`config.mk`:
```
export PLATFORM = ihp-sg13g2
export DESIGN_NAME = alu_unit
export DESIGN_NICKNAME = d
export VERILOG_FILES = /design/src/rtl/alu_unit.sv
export SDC_FILE = /design/constraint.sdc
export NUM_CORES = 1
export LEC_CHECK = 0
export ABC_AREA = 1
export BUFFER_PORTS_ARGS = -buffer_cell sg13g2_buf_2
export CAP_MARGIN = 20
export CORE_AREA = 25 25 88 91
export DETAILED_ROUTE_END_ITERATION = 7
export DIE_AREA = 0 0 113 116
export GPL_ROUTABILITY_DRIVEN = 0
export PLACE_DENSITY = 0.66
export SYNTH_ARGS = -nofsm -noshare
export SYNTH_HDL_FRONTEND = slang
export SYNTH_SLANG_ARGS = --single-unit
```
`constraint.sdc`:
```
create_clock -name clk -period 3.8 [get_ports clk]
set_input_delay 0.76 -clock clk [delete_from_list [all_inputs] [get_ports clk]]
set_output_delay 0.76 -clock clk [all_outputs]
set_load 0.02 [all_outputs]
```
`src/rtl/alu_unit.sv`:
```
// Registered ALU: AND/OR/ADD/SUB/SLT with optional B inversion.
// Result and zero flag update one clock after the operands are sampled.
module alu_unit #(
    parameter int WIDTH = 8
) (
    input  logic             clk,
    input  logic             reset,
    input  logic [WIDTH-1:0] a,
    input  logic [WIDTH-1:0] b,
    input  logic [2:0]       f,
    output logic [WIDTH-1:0] y,
    output logic             zero
);

    logic [WIDTH-1:0] bb;
    logic [WIDTH-1:0] s;
    logic [WIDTH-1:0] y_next;

    assign bb = f[2] ? ~b : b;
    // f[2] doubles as carry-in so that invert-plus-one yields a - b
    assign s  = a + bb + {{(WIDTH-1){1'b0}}, f[2]};

    always_comb begin
        y_next = '0;
        unique case (f[1:0])
            2'b00: y_next = a & bb;
            2'b01: y_next = a | bb;
            2'b10: y_next = s;
            2'b11: y_next = {{(WIDTH-1){1'b0}}, s[WIDTH-1]};
        endcase
    end

    always_ff @(posedge clk or posedge reset) begin
        if (reset) begin
            y    <= '0;
            zero <= 1'b1;
        end else begin
            y    <= y_next;
            zero <= (y_next == '0);
        end
    end

endmodule

```
`ihp-sg13g2_excerpts/config.mk`:
```
# Some lines of ihp-sg13g2/config.mk
# A value set with ?= is a default, which the design's own settings replace.
export DONT_USE_CELLS += \
sg13g2_lgcp_1 \
sg13g2_sighold \
sg13g2_slgcp_1 \
sg13g2_dfrbp_2
export IO_PLACER_V ?= Metal2
export IO_PLACER_H ?= Metal3
export MIN_ROUTING_LAYER    ?= Metal2
export MAX_ROUTING_LAYER    ?= Metal5
```
`ihp-sg13g2_excerpts/tech.lef`:
```
# Some lines of ihp-sg13g2/lef/sg13g2_tech.lef
LAYER Metal1
  TYPE ROUTING ;
  DIRECTION HORIZONTAL ;
  PITCH 0.42 ;
  WIDTH 0.16 ;
END Metal1
LAYER Metal2
  TYPE ROUTING ;
  DIRECTION VERTICAL ;
  PITCH 0.48 ;
  WIDTH 0.20 ;
END Metal2
LAYER Metal3
  TYPE ROUTING ;
  DIRECTION HORIZONTAL ;
  PITCH 0.42 ;
  WIDTH 0.20 ;
END Metal3
LAYER Metal4
  TYPE ROUTING ;
  DIRECTION VERTICAL ;
  PITCH 0.48 ;
  WIDTH 0.20 ;
END Metal4
LAYER Metal5
  TYPE ROUTING ;
  DIRECTION HORIZONTAL ;
  PITCH 0.42 ;
  WIDTH 0.20 ;
END Metal5
# Some lines of ihp-sg13g2/lef/sg13g2_stdcell.lef
SITE CoreSite
  CLASS CORE ;
  SIZE 0.48 BY 3.78 ;
END CoreSite
```
`ihp-sg13g2_excerpts/setRC.tcl`:
```
# Some lines of ihp-sg13g2/setRC.tcl
# kohm/um and pF/um, for estimates until the routed wires are extracted.
set_layer_rc -layer Metal2 -resistance 2.53519E-03 -capacitance 1.69121E-04
set_layer_rc -layer Metal3 -resistance 1.54329E-03 -capacitance 1.82832E-04
set_layer_rc -layer Metal4 -resistance 6.31424E-04 -capacitance 1.66454E-04
set_layer_rc -layer Metal5 -resistance 6.84051E-04 -capacitance 8.57431E-05
set_wire_rc -signal -resistance 2.07259E-03 -capacitance 1.73072E-04
set_wire_rc -clock -resistance 2.48603E-03 -capacitance 1.44812E-04
```
`ihp-sg13g2_excerpts/cells.lib`:
```
/* Parts of the Liberty data used for synthesis and timing (excerpt, values as in the source).
   Cells: for some kinds of gate, the type with the most instances after synthesis of the first run.
   Some cells of the worst setup path after synthesis of the first run are included. Delay tables
   are given for some arcs of that path, cut to the rows and columns near its slews and loads. Of an
   arc's conditions, only those that set its delay on the path are kept. Other cells, attributes and
   tables are omitted. */
/* ihp-sg13g2/lib/sg13g2_stdcell_typ_1p20V_25C.lib */
library (sg13g2_stdcell_typ_1p20V_25C) {
  delay_model : table_lookup;
  capacitive_load_unit (1,pf);
  leakage_power_unit : "1pW";
  time_unit : "1ns";
  voltage_unit : "1V";
  nom_temperature : 25;
  nom_voltage : 1.2;
  operating_conditions (sg13g2_stdcell_typ_1p20V_25C) {
    process : 1;
    temperature : 25;
    voltage : 1.2;
  }
  lu_table_template (TIMING_DELAY_7x7ds1) {
    variable_1 : input_net_transition;
    variable_2 : total_output_net_capacitance;
  }
  cell (sg13g2_a21oi_2) {
    area : 14.5152;
    pin (Y) {
      direction : "output";
      function : "!((A1*A2)+B1)";
      timing () {
        related_pin : "A1";
        timing_sense : negative_unate;
        timing_type : combinational;
        cell_fall (TIMING_DELAY_7x7ds1) {
          index_1 ("0.0186, 0.0966, 0.174");
          index_2 ("0.001, 0.0468");
          values ( \
            "0.0360945, 0.133629", \
            "0.0637239, 0.17566", \
            "0.0806653, 0.212489" \
          );
        }
      }
    }
    pin (A1) {
      direction : "input";
      capacitance : 0.00581304;
    }
    pin (A2) {
      direction : "input";
      capacitance : 0.00608028;
    }
    pin (B1) {
      direction : "input";
      capacitance : 0.00564011;
    }
  }
  cell (sg13g2_buf_16) {
    area : 45.36;
    pin (X) {
      direction : "output";
      function : "A";
      timing () {
        related_pin : "A";
        timing_sense : positive_unate;
        timing_type : combinational;
        cell_fall (TIMING_DELAY_7x7ds1) {
          index_1 ("0.0186, 0.0966");
          index_2 ("0.001, 0.3744");
          values ( \
            "0.0631229, 0.12956", \
            "0.100157, 0.167888" \
          );
        }
      }
    }
    pin (A) {
      direction : "input";
      capacitance : 0.0170499;
    }
  }
  cell (sg13g2_dfrbpq_1) {
    area : 48.9888;
    cell_leakage_power : 510.516;
    pin (Q) {
      direction : "output";
      function : "IQ";
    }
    pin (CLK) {
      direction : "input";
      capacitance : 0.00276968;
    }
    pin (D) {
      direction : "input";
      capacitance : 0.00141962;
    }
    pin (RESET_B) {
      direction : "input";
      capacitance : 0.00508666;
    }
    ff (IQ,IQN) {
      clear : "RESET_B'";
      clocked_on : "CLK";
      next_state : "D";
    }
  }
  cell (sg13g2_inv_1) {
    area : 5.4432;
    cell_leakage_power : 63.0032;
    pin (Y) {
      direction : "output";
      function : "!(A)";
    }
    pin (A) {
      direction : "input";
      capacitance : 0.00286745;
    }
  }
  cell (sg13g2_nand2_1) {
    area : 7.2576;
    cell_leakage_power : 81.2456;
    pin (Y) {
      direction : "output";
      function : "!(A*B)";
    }
    pin (A) {
      direction : "input";
      capacitance : 0.00288593;
    }
    pin (B) {
      direction : "input";
      capacitance : 0.00297812;
    }
  }
  cell (sg13g2_nand2_2) {
    area : 10.8864;
    pin (Y) {
      direction : "output";
      function : "!(A*B)";
      timing () {
        related_pin : "A";
        timing_sense : negative_unate;
        timing_type : combinational;
        cell_rise (TIMING_DELAY_7x7ds1) {
          index_1 ("0.0186, 0.0966");
          index_2 ("0.001, 0.0468");
          values ( \
            "0.0204448, 0.0866931", \
            "0.0389719, 0.129352" \
          );
        }
      }
    }
    pin (A) {
      direction : "input";
      capacitance : 0.00559162;
    }
    pin (B) {
      direction : "input";
      capacitance : 0.00571313;
    }
  }
  cell (sg13g2_nor2_1) {
    area : 7.2576;
    cell_leakage_power : 82.9235;
    pin (Y) {
      direction : "output";
      function : "!(A+B)";
    }
    pin (A) {
      direction : "input";
      capacitance : 0.00304068;
    }
    pin (B) {
      direction : "input";
      capacitance : 0.00291906;
    }
  }
  cell (sg13g2_nor2b_2) {
    area : 12.7008;
    pin (Y) {
      direction : "output";
      function : "!(A+!B_N)";
      timing () {
        related_pin : "B_N";
        timing_sense : positive_unate;
        timing_type : combinational;
        cell_rise (TIMING_DELAY_7x7ds1) {
          index_1 ("0.0186, 0.0966, 0.174");
          index_2 ("0.001, 0.0468, 0.078");
          values ( \
            "0.0785573, 0.213982, 0.30378", \
            "0.116584, 0.252127, 0.34221", \
            "0.14183, 0.278166, 0.368214" \
          );
        }
      }
    }
    pin (A) {
      direction : "input";
      capacitance : 0.00567165;
    }
    pin (B_N) {
      direction : "input";
      capacitance : 0.00268047;
    }
  }
  cell (sg13g2_o21ai_1) {
    area : 9.072;
    pin (Y) {
      direction : "output";
      function : "!((A1+A2)*B1)";
      timing () {
        related_pin : "A2";
        timing_sense : negative_unate;
        timing_type : combinational;
        cell_rise (TIMING_DELAY_7x7ds1) {
          index_1 ("0.0186, 0.0966");
          index_2 ("0.001, 0.0234");
          values ( \
            "0.0584838, 0.216364", \
            "0.0878974, 0.251992" \
          );
        }
      }
    }
    pin (A1) {
      direction : "input";
      capacitance : 0.00337155;
    }
    pin (A2) {
      direction : "input";
      capacitance : 0.0033406;
    }
    pin (B1) {
      direction : "input";
      capacitance : 0.00320963;
    }
  }
  cell (sg13g2_xnor2_1) {
    area : 14.5152;
    pin (Y) {
      direction : "output";
      function : "!(A^B)";
      timing () {
        related_pin : "A";
        timing_sense : positive_unate;
        timing_type : combinational;
        when : "B";
        cell_fall (TIMING_DELAY_7x7ds1) {
          index_1 ("0.0186, 0.0966");
          index_2 ("0.001, 0.0234");
          values ( \
            "0.071193, 0.16795", \
            "0.106734, 0.203694" \
          );
        }
      }
    }
    pin (A) {
      direction : "input";
      capacitance : 0.00562179;
    }
    pin (B) {
      direction : "input";
      capacitance : 0.00508831;
    }
  }
}
```
The excerpt's cells in the synthesized netlist of the first run
Cells by type: nand2_1 (count 21, area 152.4 um2); inv_1 (count 16, area 87.1 um2); nand2_2 (count 15, area 163.3 um2); nor2_1 (count 10, area 72.6 um2); dfrbpq_1 (count 9, area 440.9 um2); o21ai_1 (count 9, area 81.6 um2); xnor2_1 (count 5, area 72.6 um2); buf_16 (count 1, area 45.4 um2); a21oi_2 (count 1, area 14.5 um2); nor2b_2 (count 1, area 12.7 um2); types not in the excerpt (8) (count 35, area 344.7 um2); all cells (count 123, area 1487.8 um2).

Cell delays on the worst setup path before layout of the first run
Ideal clock, no wire load.

Path type: input -> register. Arrival at the input port: 0.7600 ns.

Arc by arc: buf_16 (arc A -> X, transitions fall -> fall, input slew 0.0000 ns, fanout 9, load capacitance 0.0446 pF, arc delay 0.0620 ns); xnor2_1 (arc A -> Y, transitions fall -> fall, input slew 0.0237 ns, fanout 2, load capacitance 0.0110 pF, arc delay 0.1165 ns); nand2_2 (arc A -> Y, transitions fall -> rise, input slew 0.0836 ns, fanout 4, load capacitance 0.0151 pF, arc delay 0.0624 ns); a21oi_2 (arc A1 -> Y, transitions rise -> fall, input slew 0.0519 ns, fanout 3, load capacitance 0.0093 pF, arc delay 0.0667 ns); o21ai_1 (arc A2 -> Y, transitions fall -> rise, input slew 0.0519 ns, fanout 2, load capacitance 0.0087 pF, arc delay 0.1261 ns); nand2_2 (arc A -> Y, transitions rise -> fall, input slew 0.1243 ns, fanout 2, load capacitance 0.0083 pF, arc delay 0.0737 ns); nand2_2 (arc A -> Y, transitions fall -> rise, input slew 0.0549 ns, fanout 2, load capacitance 0.0087 pF, arc delay 0.0421 ns); nand2_2 (arc A -> Y, transitions rise -> fall, input slew 0.0345 ns, fanout 3, load capacitance 0.0112 pF, arc delay 0.0554 ns); nand2_2 (arc A -> Y, transitions fall -> rise, input slew 0.0478 ns, fanout 1, load capacitance 0.0057 pF, arc delay 0.0351 ns); nand2_2 (arc A -> Y, transitions rise -> fall, input slew 0.0339 ns, fanout 3, load capacitance 0.0112 pF, arc delay 0.0552 ns); nand2_2 (arc A -> Y, transitions fall -> rise, input slew 0.0477 ns, fanout 1, load capacitance 0.0057 pF, arc delay 0.0350 ns); nand2_2 (arc A -> Y, transitions rise -> fall, input slew 0.0340 ns, fanout 3, load capacitance 0.0112 pF, arc delay 0.0552 ns); nand3_1 (arc A -> Y, transitions fall -> rise, input slew 0.0477 ns, fanout 1, load capacitance 0.0057 pF, arc delay 0.0493 ns); nand2_2 (arc A -> Y, transitions rise -> fall, input slew 0.0473 ns, fanout 2, load capacitance 0.0069 pF, arc delay 0.0494 ns); nor2_2 (arc B -> Y, transitions fall -> rise, input slew 0.0381 ns, fanout 1, load capacitance 0.0027 pF, arc delay 0.0417 ns); nor2b_2 (arc B_N -> Y, transitions rise -> rise, input slew 0.0354 ns, fanout 1, load capacitance 0.0057 pF, arc delay 0.1006 ns); nand2_2 (arc A -> Y, transitions rise -> fall, input slew 0.0450 ns, fanout 1, load capacitance 0.0014 pF, arc delay 0.0358 ns).

Arrival: 1.8222 ns. Data required time: 3.6798 ns. Slack: 1.8577 ns.

==> impl_metrics.json, run 1 <==
{
  "num_vias": 760,
  "finalMaxSlewViolations": 0,
  "die_h_um": 116,
  "max_slew_margin_pct": 92.0,
  "fin_nets": 179,
  "critPathMaxFanout": 5,
  "cts_buffer_depth": 2,
  "cts_resized": 0,
  "vias_per_cell": 4.84,
  "maxCapViolations": 0,
  "ant_nets": 0,
  "ioPinCount": 30,
  "finalSetupTns_ps": 0,
  "synth_ff_type": "dfrbpq_1",
  "ys_ff_latch": 9,
  "grt.overflow.total": 0,
  "clkSinkCount": 9,
  "leakage_nw": 145,
  "end_kind": "flop",
  "synth_warnings": 1,
  "syn-num-nets": 144,
  "powerDensity_nw_per_um2": 146,
  "initial_utilization_pct": 37.1,
  "internal_power_mw": 0.188,
  "run_status": "complete, no violations",
  "final_util_pct": 43.7,
  "final_common_cell": "buf_2",
  "sw_frac_of_total_pct": 26.3,
  "area_delta_synth_final_pct": 17.8,
  "grt_setup_unrepaired": "no",
  "grt_pass1_wl_um": 4780,
  "grtUsagemetal4_pct": 0,
  "timing.fmax_ghz": 0.468,
  "cts.clk_slew.worst_paths_ps": 50,
  "seq_area_frac_synth_pct": 29.6,
  "core_area_um2": 4010,
  "fp-row-count": 17,
  "grt-busiest-layer": "Metal2",
  "total_power_mw": 0.255,
  "drive_gt1_share_pct": 34.4,
  "cts_buffers": 3,
  "wl_per_cell_um": 18.6,
  "drv_fanout": 0,
  "fin_crit_ps": 2140,
  "n_tap_cell": 0,
  "ys_types": 18,
  "synthCells": 123,
  "antenna_cells": 0,
  "die-width_um": 113,
  "hold_viol_final": 0,
  "drt_iter0_drc": 19,
  "fillCellCount": 275,
  "place_area_um2": 1720,
  "grt_max_degree": 9,
  "synth_area_um2": 1490,
  "final_cell_mix": "buf_2 (32), nand2_1 (21), inv_1 (17), nand2_2 (15), nand3_1 (14)",
  "dieArea_um2": 13100,
  "grt_util_all_layers_pct": 3.25,
  "power.switching_mw": 0.0670,
  "h-tree-depth": 1,
  "use_metal3_pct": 5.07,
  "hold_buffers": 0,
  "fin_cells": 157,
  "tritoncts": "built",
  "worstHoldPathType": "in2async",
  "stdcell_area_um2": 1750,
  "tightestPinTransition_ps": 200,
  "crit_required_ps": 3850,
  "grt_pass1_vias": 799,
  "route.detailed.drc": 0,
  "p_clk_share_pct": 13.6,
  "worst_setup_path_start_kind": "primary input",
  "arrival_ps": 2180,
  "seqPwrFrac_pct": 55.1,
  "post-route-period-util_pct": 56.2,
  "combPwrFrac_pct": 31.3,
  "antenna_found_initial": 0,
  "io_buffers": 29,
  "dp_hpwl_um": 2500,
  "setup_viol": 0,
  "crit_type": "in2reg",
  "metal2_usage_pct": 8.23,
  "cts_root_buffer": "buf_2",
  "dr.pass1.iters": 4,
  "postCtsSetupRepairBufs": 0,
  "totalWireLength_um": 2920,
  "syn_avg_cell_area_um2": 12.1,
  "dp_cells": 153,
  "ir_drop_mv": 1.53
}
-- worst max-delay path, cell delays in order --
cell	delay, ps
buf_2	90
buf_1	180
xnor2_1	180
nand2_2	110
a21oi_2	100
o21ai_1	100
nand2_2	50
nand2_2	50
nand2_2	50
nand2_2	50
nand2_2	50
nand2_2	50
nand2_2	50
nand2_2	60
xnor2_1	100
a21oi_1	120
nand2_2	60
-- sequential cells by signal, summed over array words and instances, names as in the netlist --
register	count
zero	1
y	8
-- layout make-up --
| cell class | instances | area, µm² | area share (%) |
|---|---|---|---|
| inverters | 18 | 105 | 6.00 |
| multi-input cells | 95 | 896 | 51.1 |
| clock buffers | 3 | 27.2 | 1.55 |
| clock inverters | 1 | 5.44 | 0.311 |
| repair buffers | 31 | 278 | 15.8 |
| flip-flops and latches | 9 | 441 | 25.2 |
-- worst paths after layout --
| check | to | start | slack, ps | depth (start not counted) |
|---|---|---|---|---|
| hold / removal | y[4] | reset | 810 | 2 |
| max in group asynchronous | y[3] | reset | 2730 | 3 |
| min in group clk | y[3] | f[1] | 880 | 4 |
| setup / recovery | zero | f[2] | 1660 | 17 |
-- metal layers --
| layer | vias to the layer above | wire length (µm) |
|---|---|---|
| Metal1 | 458 | - |
| Metal2 | 296 | 1580 |
| Metal3 | 6 | 1330 |
| Metal4 | 0 | 6 |
| Metal5 | - | 0 |
-- per-stage QoR --
stage | hold slack (ps) | setup slack, ps
floorplan | 904 | 1860
global placement | 966 | 1550
detailed placement | 972 | 1470
CTS | 809 | 1640
global route | 803 | 1500
finish | 812 | 1660
-- synth_stat cells (3+ instances only) --
| cell type | count | area [µm²] |
|---|---|---|
| nand3_1 | 14 | 127 |
| xnor2_1 | 5 | 72.6 |
| nor2_1 | 10 | 72.6 |
| inv_1 | 16 | 87.1 |
| nor2_2 | 3 | 32.7 |
| nand2b_1 | 5 | 45.4 |
| dfrbpq_1 | 9 | 441 |
| or2_1 | 3 | 27.2 |
| a21oi_1 | 4 | 36.3 |
| nand2_1 | 21 | 152 |
| xor2_1 | 4 | 58.1 |
| nand2_2 | 15 | 163 |
| o21ai_1 | 9 | 81.6 |
-- cells by family after synthesis --
logic type	count (synthesis)	synth area share (%)
simple gates	72	42.6
xor+xnor	9	8.78
buf+inv	19	10.1
compound gates	14	8.90
flops	9	29.6
-- power groups by stage --
stage | Sequential [mW] | Combinational [mW] | Clock (mW)
finish | 0.141 | 0.0798 | 0.0348
global route | 0.141 | 0.0910 | 0.0402
detailed placement | 0.142 | 0.0810 | 0
floorplan | 0.149 | 0.0502 | 0
CTS | 0.141 | 0.0813 | 0.0360
global placement | 0.142 | 0.0791 | 0
Power figures use the tool's default switching activity.
==> inputs of run 2 (changes only) <==
--- a/config.mk
+++ b/config.mk
@@ -12,7 +12,7 @@
 export DETAILED_ROUTE_END_ITERATION = 7
 export DIE_AREA = 0 0 113 116
 export GPL_ROUTABILITY_DRIVEN = 0
-export PLACE_DENSITY = 0.66
+export PLACE_DENSITY = 0.68
 export SYNTH_ARGS = -nofsm -noshare
 export SYNTH_HDL_FRONTEND = slang
 export SYNTH_SLANG_ARGS = --single-unit
==> constraint.sdc (replaced) <==
create_clock -name clk -period 1.9 [get_ports clk]
set_input_delay 0.38 -clock clk [delete_from_list [all_inputs] [get_ports clk]]
set_output_delay 0.38 -clock clk [all_outputs]
set_load 0.02 [all_outputs]
==> run 2 against run 1 <==
- clock-buffer cell count is the same
- global-route usage is essentially flat
- die area is the same
- total power grew 100%
- sequential power grew 99%
- sequential cell count is the same
- first-iteration DRC count grew to 2.5 times the previous value
- design area is the same
- clock power grew 100%
- sequential share of layout area is the same
- via count grew 4.3%
- critical path type unchanged
- critical endpoint unchanged
- largest power group unchanged
- highest routed layer unchanged
==> impl_metrics.json, run 2 (synthesis results as in run 1) <==
{
  "crit_required_ps": 1950,
  "leakage_nw": 145,
  "grt_util_all_layers_pct": 3.22,
  "setup_viol": 0,
  "io_buffers": 29,
  "final_common_cell": "buf_2",
  "area_delta_synth_final_pct": 17.8,
  "path_delay_family": "simple AND/OR/NAND/NOR gates",
  "fin_nets": 179,
  "drt_iter0_drc": 48,
  "grt.overflow.total": 0,
  "routed-wl-metal4_um": 44,
  "die_h_um": 116,
  "use_metal3_pct": 5.49,
  "core_area_um2": 4010,
  "grtUsagemetal4_pct": 0,
  "grt_pass1_wl_um": 4800,
  "finalMaxSlewViolations": 0,
  "grt-busiest-layer": "Metal2",
  "path_cells": "buf_2 > xnor2_1 > nand2_2 > a21oi_2 > o21ai_1 > nand2_2 > nand2_2 > nand2_2 > nand2_2 > nand2_2 > nand2_2 > nand2_2 > nand2_2 > xnor2_1 > a21oi_1 > nand2_2",
  "run_status": "complete, no violations",
  "fin_crit_ps": 1600,
  "fillCellCount": 278,
  "fp-row-count": 17,
  "worst_setup_path_start_kind": "primary input",
  "vias_per_cell": 5.05,
  "dr.pass1.iters": 4,
  "tightestPinTransition_ps": 210,
  "largest_register_ffs": 8,
  "regMostFlops": "y",
  "worst-path-buf-inv": 1,
  "route.detailed.drc": 0,
  "grt_setup_unrepaired": "no",
  "cts_buffer_depth": 2,
  "end_kind": "flop",
  "worstHoldPathType": "in2async",
  "grt_max_degree": 9,
  "grt_pass1_vias": 833,
  "antenna_found_initial": 0,
  "maxCapViolations": 0,
  "max_stage_delay_ps": 150,
  "drv_fanout": 0,
  "dieArea_um2": 13100,
  "cpMaxStageDelayCell": "xnor2_1",
  "postCtsSetupRepairBufs": 0,
  "wl_metal3_um": 1450,
  "n_tap_cell": 0,
  "antenna_cells": 0,
  "metal2_usage_pct": 7.56,
  "hold_buffers": 0,
  "cts.clk_slew.worst_paths_ps": 50,
  "final_cell_mix": "buf_2 (32), nand2_1 (21), inv_1 (17), nand2_2 (15), nand3_1 (14)",
  "cts_root_buffer": "buf_2",
  "initial_utilization_pct": 37.1,
  "tritoncts": "built",
  "dp_hpwl_um": 2520,
  "post-route-period-util_pct": 84.3,
  "die-width_um": 113,
  "critPathMaxFanout": 7,
  "cts_resized": 0,
  "finalSetupTns_ps": 0,
  "clkSinkCount": 9,
  "total_power_mw": 0.512,
  "crit_type": "in2reg",
  "ioPinCount": 30,
  "drive_gt1_share_pct": 34.4,
  "cp_common_cell": "nand2_2",
  "wl_metal2_um": 1370,
  "hold_viol_final": 0,
  "totalWireLength_um": 2860,
  "timing.fmax_ghz": 0.624,
  "ant_nets": 0,
  "ir_drop_mv": 0.698,
  "cts_buffers": 3,
  "wl_per_cell_um": 18.2,
  "h-tree-depth": 1,
  "arrival_ps": 1650,
  "max_slew_margin_pct": 91.6,
  "powerDensity_nw_per_um2": 292,
  "reg_top3": "y x8, zero x1",
  "num_vias": 793
}
==> run 2: cell counts in the layout (fill, tap and decap cells not counted) <==
Identical to the previous run, type by type.
==> run 2: final timing paths <==
check	start	end	slack, ps	depth (start not counted)
hold / removal	reset	y[0]	430	2
min in group clk	f[1]	y[7]	490	4
setup / recovery	f[2]	zero	300	16
max in group asynchronous	reset	y[2]	1190	3
==> run 2: per-layer routing <==
| layer | up-vias | part of all wire (%) |
|---|---|---|
| Metal5 | - | 0 |
| Metal2 | 320 | 48 |
| Metal1 | 459 | - |
| Metal4 | 0 | 1.5 |
| Metal3 | 14 | 51 |
==> run 2: power breakdown <==
| group | switching [mW] | internal [mW] | total, mW |
|---|---|---|---|
| combinational | 0.0953 | 0.0649 | 0.160 |
| sequential | 0.00275 | 0.278 | 0.281 |
| clock | 0.0378 | 0.0328 | 0.0708 |
==> run 2: metrics by stage <==
step	cells	utilization [%]	setup WS (ps)	cell area, µm²	hold WS, ps
floorplan	123	-	338	1490	524
global placement	153	42.9	193	1720	588
detailed placement	153	42.9	135	1720	593
CTS	157	43.7	302	1750	430
global route	157	43.7	161	1750	420
finish	157	43.7	299	1750	434
==> run 2: area by class of cell <==
cell class	count	area (µm²)	area share [%]
multi-input cells	95	896	51.1
clock inverters	1	5.44	0.311
flip-flops and latches	9	441	25.2
repair buffers	31	278	15.8
inverters	18	105	6.00
clock buffers	3	27.2	1.55
